File: src/rtl/minmax_pkg.sv
// Shared types and sizing helpers for the min/max reduction tree.
// Latency: n/a (package only).
// Backpressure: n/a.
package minmax_pkg;

   typedef enum logic {MODE_MIN = 1'b0, MODE_MAX = 1'b1} mm_mode_e;

   // Number of elements left after one pairwise reduction level: ceil(n/2).
   function automatic int level_count(input int n);
      return (n + 1) / 2;
   endfunction

   // Number of elements entering reduction level s of a tree fed with n leaves.
   function automatic int count_at(input int n, input int s);
      int c;
      c = n;
      for (int i = 0; i < s; i++) begin
         c = level_count(c);
      end
      return c;
   endfunction

endpackage

File: src/rtl/minmax_cmp2.sv
// Two-input min/max node: picks the extreme (value, idx) pair, lower index wins ties.
// Latency: combinational.
// Backpressure: none (pure logic).
module minmax_cmp2
   import minmax_pkg::*;
#(
   parameter int WIDTH  = 8,
   parameter int IDX_W  = 2,
   parameter int SIGNED = 0
) (
   input  logic [WIDTH-1:0] a_value,
   input  logic [IDX_W-1:0] a_idx,
   input  logic [WIDTH-1:0] b_value,
   input  logic [IDX_W-1:0] b_idx,
   input  mm_mode_e         mode,
   output logic [WIDTH-1:0] win_value,
   output logic [IDX_W-1:0] win_idx
);

   logic b_less;
   logic b_greater;
   logic pick_b;

   // Strict compare in the configured number system; equal values fall back to the index.
   always_comb begin
      b_less    = 1'b0;
      b_greater = 1'b0;
      pick_b    = 1'b0;
      if (SIGNED != 0) begin
         b_less    = ($signed(b_value) < $signed(a_value));
         b_greater = ($signed(b_value) > $signed(a_value));
      end else begin
         b_less    = (b_value < a_value);
         b_greater = (b_value > a_value);
      end
      if (b_value == a_value) begin
         pick_b = (b_idx < a_idx);
      end else if (mode == MODE_MAX) begin
         pick_b = b_greater;
      end else begin
         pick_b = b_less;
      end
      win_value = pick_b ? b_value : a_value;
      win_idx   = pick_b ? b_idx   : a_idx;
   end

endmodule

File: src/rtl/minmax_tree_pipe.sv
// Pipelined N_CH-way min/max reduction returning the winning value and its channel index.
// Latency: $clog2(N_CH) cycles from accept to out_valid when not stalled.
// Backpressure: global stall, every stage holds while out_valid && !out_ready; in_ready mirrors advance.
module minmax_tree_pipe
   import minmax_pkg::*;
#(
   parameter  int N_CH   = 4,
   parameter  int WIDTH  = 8,
   parameter  int SIGNED = 0,
   localparam int IDX_W  = $clog2(N_CH)
) (
   input  logic                  clk,
   input  logic                  rst_n,
   input  logic                  in_valid,
   output logic                  in_ready,
   input  logic                  in_mode,
   input  logic [N_CH*WIDTH-1:0] in_data,
   output logic                  out_valid,
   input  logic                  out_ready,
   output logic [WIDTH-1:0]      out_value,
   output logic [IDX_W-1:0]      out_idx
);

   localparam int LEVELS = $clog2(N_CH);

   logic advance;

   for (genvar s = 0; s < LEVELS; s++) begin : g_lvl
      localparam int N_IN  = count_at(N_CH, s);
      localparam int N_OUT = level_count(N_IN);

      logic [WIDTH-1:0] cur_value [N_IN];
      logic [IDX_W-1:0] cur_idx   [N_IN];
      logic             cur_valid;
      mm_mode_e         cur_mode;

      logic [WIDTH-1:0] nxt_value [N_OUT];
      logic [IDX_W-1:0] nxt_idx   [N_OUT];

      logic [WIDTH-1:0] value_q   [N_OUT];
      logic [IDX_W-1:0] idx_q     [N_OUT];
      logic             valid_q;

      // Level inputs: raw channels with their own numbers at level 0, else the previous level's registers.
      if (s == 0) begin : g_src
         for (genvar k = 0; k < N_IN; k++) begin : g_ch
            assign cur_value[k] = in_data[k*WIDTH +: WIDTH];
            assign cur_idx[k]   = IDX_W'(k);
         end
         assign cur_valid = in_valid;
         assign cur_mode  = mm_mode_e'(in_mode);
      end else begin : g_src
         for (genvar k = 0; k < N_IN; k++) begin : g_ch
            assign cur_value[k] = g_lvl[s-1].value_q[k];
            assign cur_idx[k]   = g_lvl[s-1].idx_q[k];
         end
         assign cur_valid = g_lvl[s-1].valid_q;
         assign cur_mode  = g_lvl[s-1].g_mode.mode_q;
      end

      for (genvar p = 0; p < N_IN / 2; p++) begin : g_node
         minmax_cmp2 #(
            .WIDTH  (WIDTH),
            .IDX_W  (IDX_W),
            .SIGNED (SIGNED)
         ) u_cmp (
            .a_value   (cur_value[2*p]),
            .a_idx     (cur_idx[2*p]),
            .b_value   (cur_value[2*p+1]),
            .b_idx     (cur_idx[2*p+1]),
            .mode      (cur_mode),
            .win_value (nxt_value[p]),
            .win_idx   (nxt_idx[p])
         );
      end

      // An unpaired last element rides through untouched, keeping its original channel number.
      if ((N_IN % 2) == 1) begin : g_pass
         assign nxt_value[N_OUT-1] = cur_value[N_IN-1];
         assign nxt_idx[N_OUT-1]   = cur_idx[N_IN-1];
      end

      // Level register: clears on reset, loads on advance, holds during a stall.
      always_ff @(posedge clk or negedge rst_n) begin
         if (!rst_n) begin
            valid_q <= 1'b0;
            for (int k = 0; k < N_OUT; k++) begin
               value_q[k] <= '0;
               idx_q[k]   <= '0;
            end
         end else if (advance) begin
            valid_q <= cur_valid;
            for (int k = 0; k < N_OUT; k++) begin
               value_q[k] <= nxt_value[k];
               idx_q[k]   <= nxt_idx[k];
            end
         end
      end

      // The mode bit travels with the beat; the final level has nothing left to compare so it drops it.
      if (s < LEVELS - 1) begin : g_mode
         mm_mode_e mode_q;

         // Mode register follows the same load/hold rule as the data.
         always_ff @(posedge clk or negedge rst_n) begin
            if (!rst_n) begin
               mode_q <= MODE_MIN;
            end else if (advance) begin
               mode_q <= cur_mode;
            end
         end
      end
   end

   assign out_valid = g_lvl[LEVELS-1].valid_q;
   assign out_value = g_lvl[LEVELS-1].value_q[0];
   assign out_idx   = g_lvl[LEVELS-1].idx_q[0];

   // Whole pipe moves together whenever the output slot is empty or being drained.
   assign advance  = !out_valid || out_ready;
   assign in_ready = advance;

endmodule

File: config.mk
export PLATFORM = ihp-sg13g2
export DESIGN_NAME = minmax_tree_pipe
export DESIGN_NICKNAME = d
export VERILOG_FILES = /design/src/rtl/minmax_pkg.sv /design/src/rtl/minmax_cmp2.sv /design/src/rtl/minmax_tree_pipe.sv
export SDC_FILE = /design/constraint.sdc
export NUM_CORES = 1
export LEC_CHECK = 0
export BUFFER_PORTS_ARGS = -buffer_cell sg13g2_buf_2
export CAP_MARGIN = 40
export CORE_MARGIN = 22
export CORE_UTILIZATION = 50
export CTS_BUF_LIST = sg13g2_buf_8
export DETAILED_ROUTE_END_ITERATION = 12
export HOLD_SLACK_MARGIN = 0.1
export PLACE_DENSITY = 0.73
export SYNTH_ARGS = -nofsm -noshare
export SYNTH_HDL_FRONTEND = slang
export SYNTH_HIERARCHICAL = 1
export SYNTH_SLANG_ARGS = --single-unit
export TNS_END_PERCENT = 5
File: constraint.sdc
create_clock -name clk -period 3.4 [get_ports clk]
set_clock_uncertainty 0.2 [all_clocks]
set_input_delay 0.34 -clock clk [delete_from_list [all_inputs] [get_ports clk]]
set_output_delay 0.34 -clock clk [all_outputs]
set_load 0.01 [all_outputs]
==> metrics.txt, run 1 <==
status=finished, final reports clean; FMAX=478.1 MHz; number of nets in the layout=380; most frequent cell after synthesis=mux2_1; sequential area share after synthesis=0.3577; min cycle time layout=2092 ps; Setup crit end kind=flop; clk buf depth=2; max cap viols=0; power per cell area=264.0 nW/µm²; Initial Util=0.5269; period utilization=0.6152; Congestion Overflow GR=0; Worst path max stage delay=360 ps; top cells by count, synth=mux2_1, dfrbpq_1, nand2_1; worst setup margin=1308 ps; Setup Buffers After CTS=0; Total Routing Usage GR=0.05588; num tapcells=0; Max H-tree Level=3; Residual DRC=0; Largest delay share family, worst path=simple AND/OR/NAND/NOR gates; die area=19340 µm²; post-synthesis register bit count=33; Slew @ Worst Pin=435.0 ps; Die Width=139.1 µm; main area contributors after synthesis=dfrbpq_1, mux2_1, xor2_1, nand2_1, nand2b_2; max-fanout violation count=0; routed wl Metal3=3619 µm; vias per cell=5.448; CTS resizes=0; final-report max-slew violation count=0; average cell area after synthesis=17.65 µm²; IO Pins=49; Rel. slew slack=0.8265; drt pass-1 iters=4; crit path kind=input port to flop; final hold viol count=0; Yosys Warn Count=6; synthesized instance count=256; vias in the first global route=1974; synthesized cell area=4520 µm²; Fill cells=454; required time worst endpoint=3250 ps; Worst-path clk slew=30 ps; Die Height=139.1 µm; critical-path cell list=buf_2 -> nand2b_2 -> nand2_1 -> a221oi_1 -> nand3b_1 -> and2_1 -> a221oi_1 -> buf_1 -> mux2_1 -> mux2_1; cell taking the most area after synthesis=dfrbpq_1; synth unique cells=26; area grow syn2layout=16.50%; WL/cell=21.89 µm; first-pass GRT wire length=12100 µm; diode count=0; Setup TNS Final=0 ps; WL final=7617 µm; Metal2 Routed Length=3937 µm; core area=8578 µm²; clk sinks=33; largest net degree at the start of global routing=9; worst slack at placement=1123 ps; Iter 0 DRT Violations=117; VDD IR max=1.187 mV; Tot Pwr=1.390 mW; crit start category=input port; ratio of cells with drive above 1 in the final layout=0.2299; Final setup viols=0; Worst Path Arrival=1940 ps; dpl hpwl=6232 µm; worst path bufs/invs=2; CTS buffer count=9; Worst-Skew Late Latency=170 ps; gpl congestion=0.5355; ys flop type=dfrbpq_1; RSZ-0062 raised after global routing=false; ANT nets after route=0; # rows=24; vias post-DR=1896; CTS tree=done; DR WL Metal4=60 µm; antenna violations before repair=0; HP Class=flop to flop; IO buf count=48; Lkg Pwr=240.6 nW; crit path max-delay cell type=a221oi_1; CP Max Fanout=5; top-area cell type share of the netlist area=0.3577; clock root buffer=buf_8
[logic make-up (layout without fill, tap and decap cells)]
family / after synthesis / in the layout / synth area share
muxes: 62 / 62 / 0.2517
AOI/OAI and AO/OA: 27 / 27 / 0.06503
DFF: 33 / 33 / 0.3577
other: 2 / 24 / 0.003212
and+or+nand+nor: 95 / 95 / 0.2051
buffers and inverters: 19 / 89 / 0.05941
xor gates and xnor gates: 18 / 18 / 0.05781
[worst reg2reg max path, delay by kind of cell, from the launching register on]
family	cells	stage delay, ps
AND/OR/NAND/NOR	4	410
buffers and inverters	1	250
flip-flops	1	210
multiplexers	2	320
AO/OA/AOI/OAI	2	530
[power by group]
| part | switching [mW] | total [mW] | internal (mW) |
|---|---|---|---|
| clock | 0.107 | 0.307 | 0.200 |
| combinational | 0.148 | 0.373 | 0.226 |
| sequential | 0.0520 | 0.709 | 0.657 |
| total | 0.307 | 1.39 | 1.08 |
[what timing repair did]
item | CTS | global route
hold buffers | 1 | 0
setup endpoints to repair | 0 | 0
endpoints found under the hold margin | 1 | 0
[metrics by stage]
step | hold WS (ps) | utilization | cell area [µm²] | instances
global route | 120.1 | 0.6138 | 5265 | 348
floorplan | 62.59 | - | 4679 | 278
global placement | 78.49 | 0.5827 | 4999 | 331
CTS | 116.3 | 0.6138 | 5265 | 348
detailed placement | 77.71 | 0.5827 | 4999 | 331
finish | 112.7 | 0.6138 | 5265 | 348
[routing by layer]
metal	vias to the layer above	global-route usage	part of all wire
Metal1	1089	-	-
Metal2	793	0.1358	0.52
Metal3	14	0.09268	0.48
Metal4	0	0	0.0079
Metal5	-	0	0
[sequential cells by signal (all words and copies together), names as in the netlist]
name                 cells
g_lvl.valid_q            1
g_lvl.g_mode.mode_q      1
g_lvl.idx_q              4
out_idx                  2
out_valid                1
out_value                8
g_lvl.value_q           16
[path summary, 6_finish.rpt]
check	to	startpoint	cells after the start	slack (ps)
max reg2reg	out_value[4]	g_lvl[0].value_q[15]	9	1380
min in group asynchronous	g_lvl[0].value_q[2]	rst_n	1	170
min reg2reg	out_idx[1]	out_idx[1]	1	110
max	g_lvl[0].value_q[4]	in_data[23]	10	1310
min	out_idx[1]	out_idx[1]	1	110
max in group asynchronous	g_lvl[0].value_q[14]	rst_n	4	2160
[final cells by class]
cell class / count / area [µm²] / area share
tie: 24 / 174.2 / 0.03308
inverter: 12 / 65.32 / 0.01241
sequential: 33 / 1617 / 0.3070
multi-input combinational: 202 / 2620 / 0.4976
clock buffer: 9 / 212.3 / 0.04032
clock inverter: 7 / 38.10 / 0.007236
timing repair buffer: 61 / 538.9 / 0.1023
[placed cells by master (no fill, tap or decap), drive strengths merged]
master	Yosys	final
and2	3	3
nand4	9	9
nand2b	23	23
o21ai	12	12
nor4	3	3
and4	3	3
xor2	15	15
xnor2	3	3
inv	12	19
nand3	6	6
buf	7	69
a21oi	6	6
nor2b	6	6
dlygate4sd3	0	1
nand2	27	27
nand3b	6	6
nor2	9	9
tielo	1	12
mux2	62	62
a221oi	9	9
tiehi	1	12
dfrbpq	33	33
(Power assumes the default switching activity.)
==> run 2: changes to the inputs <==
ABC_AREA = 1   (was default)
PLACE_DENSITY = 0.71   (was 0.73)
clock period = 2.05 ns   (was 3.4 ns; I/O delays follow)
==> metrics.txt, run 2 <==
status=finished, final reports clean; Metal3 usage=0.1024 (+0.009674); Die Height=149.2 µm (+7.2%); WL/cell=18.33 µm (-16%); final-report max-slew violation count=0 (unchanged); synthesized instance count=450 (+76%); critical-path cell list=dlygate4sd3_1 -> buf_2 -> inv_1 -> nor2_1 -> nor3_2 -> nor2b_2 -> nand2_2 -> nand2_2 -> nand2_1 -> nand3_1 -> buf_1 -> nand2_2 -> nand2_2 -> nand2_2 -> nand2_2; synth unique cells=25 (-3.8%); synthesized cell area=5528 µm² (+22%); CP Max Fanout=8 (+3); max-fanout violation count=0 (unchanged); Max H-tree Level=3 (unchanged); commonest non-fill, non-tap cell in the layout=nand2_2; Worst path max stage delay=370 ps (about the same); vias per cell=5.144 (-5.6%); Hold Crit Start=out_value[4]; Metal2 Use GR=0.1656 (+0.02975); required time worst endpoint=1910 ps (-1340 ps); Residual DRC=0 (unchanged); IO Pins=49 (unchanged); ANT nets after route=0 (unchanged); reg2reg start=g_lvl[0].value_q[9]; num tapcells=0 (unchanged); Yosys Warn Count=6 (unchanged); top-area cell type share of the netlist area=0.2924 (-0.06527); ratio of cells with drive above 1 in the final layout=0.3996 (+0.1698); Slew @ Worst Pin=240.3 ps (-194.7 ps); drt pass-1 iters=4 (unchanged); dpl hpwl=8290 µm (+33%); clk sinks=33 (unchanged); Total Routing Usage GR=0.06612 (+0.01024); final hold viol count=0 (unchanged); VDD IR max=8.807 mV (+640%); area grow syn2layout=20.68%; antenna violations before repair=0 (unchanged); sequential area share after synthesis=0.2924 (-0.06527); max cap viols=0 (unchanged); Die Width=149.2 µm (+7.2%); Metal4 usage=0.004857 (+0.004857); diode count=0 (unchanged); Worst-path clk slew=30 ps (about the same); main area contributors after synthesis=dfrbpq_1, nand2_2, nand3_1, nand2_1, inv_1; RSZ-0062 raised after global routing=false; min cycle time layout=1875 ps; largest net degree at the start of global routing=12 (+3); Setup crit end kind=flop; Worst Path Arrival=1730 ps (-210 ps); Congestion Overflow GR=0 (unchanged); HP Class=flop to flop; core area=10680 µm² (+24%); Top cell by count, worst path=nand2_2; clock root buffer=buf_8; die area=22250 µm² (+15%); placed cells=526 (+59%); gpl congestion=0.5160 (-3.6%); Rel. slew slack=0.9042 (+0.07765); crit start category=input port; Lkg Pwr=293.6 nW (+22%); average cell area after synthesis=12.29 µm² (-30%); Final setup viols=0 (unchanged); crit path max-delay cell type=dlygate4sd3_1; Initial Util=0.5177 (-0.009192); Iter 0 DRT Violations=91 (-22%); Worst-Skew Late Latency=170 ps (about the same); top cells by count, synth=nand2_2, nand3_1, nand2_1; busiest grt layer=Metal2; Setup TNS Final=0 ps (unchanged); post-synthesis register bit count=33 (unchanged); # rows=27 (+13%); period utilization=0.9145; final cell count without fillers=563 (+62%); cell taking the most area after synthesis=dfrbpq_1; vias in the first global route=2954 (+50%); ys flop type=dfrbpq_1; power per cell area=372.6 nW/µm² (+41%); CTS tree=done; most frequent cells in the layout=nand2_2, nand3_1, nand2_1, buf_2, inv_1; max reg flops=16 (unchanged); first-pass GRT wire length=16760 µm (+38%); Fill cells=599 (+32%); crit path from=in_data[12]; clk buf depth=2 (unchanged); WL final=10320 µm (+35%); CTS buffer count=9 (unchanged); IO buf count=48 (unchanged); vias post-DR=2896 (+53%); number of nets in the layout=595 (+57%); Top reg by flops=g_lvl.value_q; most frequent cell after synthesis=nand2_2; FMAX=533.4 MHz; crit path kind=input port to flop
## run 2: cell types whose count changed in the layout (fill, tap and decap cells not counted), moves of 10 or more
cell / previous run / this run
xor2_1: 15 / 3
nand2_2: 3 / 138
buf_1: 12 / 24
nand2_1: 24 / 65
inv_1: 19 / 40
nand3_1: 6 / 80
nor2_1: 9 / 21
nand2b_2: 10 / 0
mux2_1: 55 / 0
dlygate4sd3_1: 1 / 21
## run 2: logic make-up after synthesis
| family | count (synthesis) | synth area share |
|---|---|---|
| xor gates and xnor gates | 6 | 0.01575 |
| other | 2 | 0.002626 |
| DFF | 33 | 0.2924 |
| buffers and inverters | 59 | 0.08402 |
| and+or+nand+nor | 338 | 0.5855 |
| AOI/OAI and AO/OA | 12 | 0.01969 |
## run 2: where the power goes
part           internal [mW]  switching, mW
logic                  0.352          0.440
registers               1.09         0.0865
clock network          0.332          0.189
total                   1.77          0.715
## run 2: path summary, 6_finish.rpt
path / endpoint / slack, ps / cells after the start
setup / recovery: g_lvl[0].value_q[8] / 180 / 15
hold / removal: out_value[4] / 100 / 2
setup reg to reg: out_idx[0] / 400 / 13
hold reg to reg: out_value[4] / 100 / 2
max in group asynchronous: g_lvl[0].value_q[11] / 880 / 3
min in group asynchronous: out_value[6] / 460 / 2
## run 2: stage by stage
stage          worst slack, ps  power, mW    util  area, µm²  hold WS (ps)
3_5_place_dp             388.2      1.948  0.5691       6078         84.35
2_1_floorplan            760.8      1.741       -       5659         63.05
4_1_cts                  195.8      2.501  0.6247       6672         102.8
3_3_place_gp             411.8      1.932  0.5691       6078         73.07
6_report                 175.2      2.486  0.6247       6672         99.04
5_1_grt                  15.06      2.624  0.6247       6672         109.1
## run 2: metal layers
metal   wire length, µm  up-vias
Metal4              418        0
Metal1                -     1635
Metal2             5494     1209
Metal3             4406       52
Metal5                0        -
## run 2: worst max-delay path, delay by kind of cell
family        cells  cell delay (ps)
buf+inv           4              730
simple gates     11              800
## run 2: what timing repair did
action                    in CTS  in global routing
hold buffers                  21                  0
setup buffers                  0                  0
hold endpoints to repair      25                  0
resized for setup              0                  0
## run 2: layout make-up
| class | count | area [µm²] | area share |
|---|---|---|---|
| Clock buffer | 9 | 212.3 | 0.03182 |
| Clock inverter | 7 | 38.10 | 0.005711 |
| Inverter | 43 | 255.8 | 0.03835 |
| Multi-Input combinational cell | 356 | 3433 | 0.5146 |
| Sequential cell | 33 | 1617 | 0.2423 |
| Tie cell | 20 | 145.2 | 0.02176 |
| Timing Repair Buffer | 95 | 970.7 | 0.1455 |
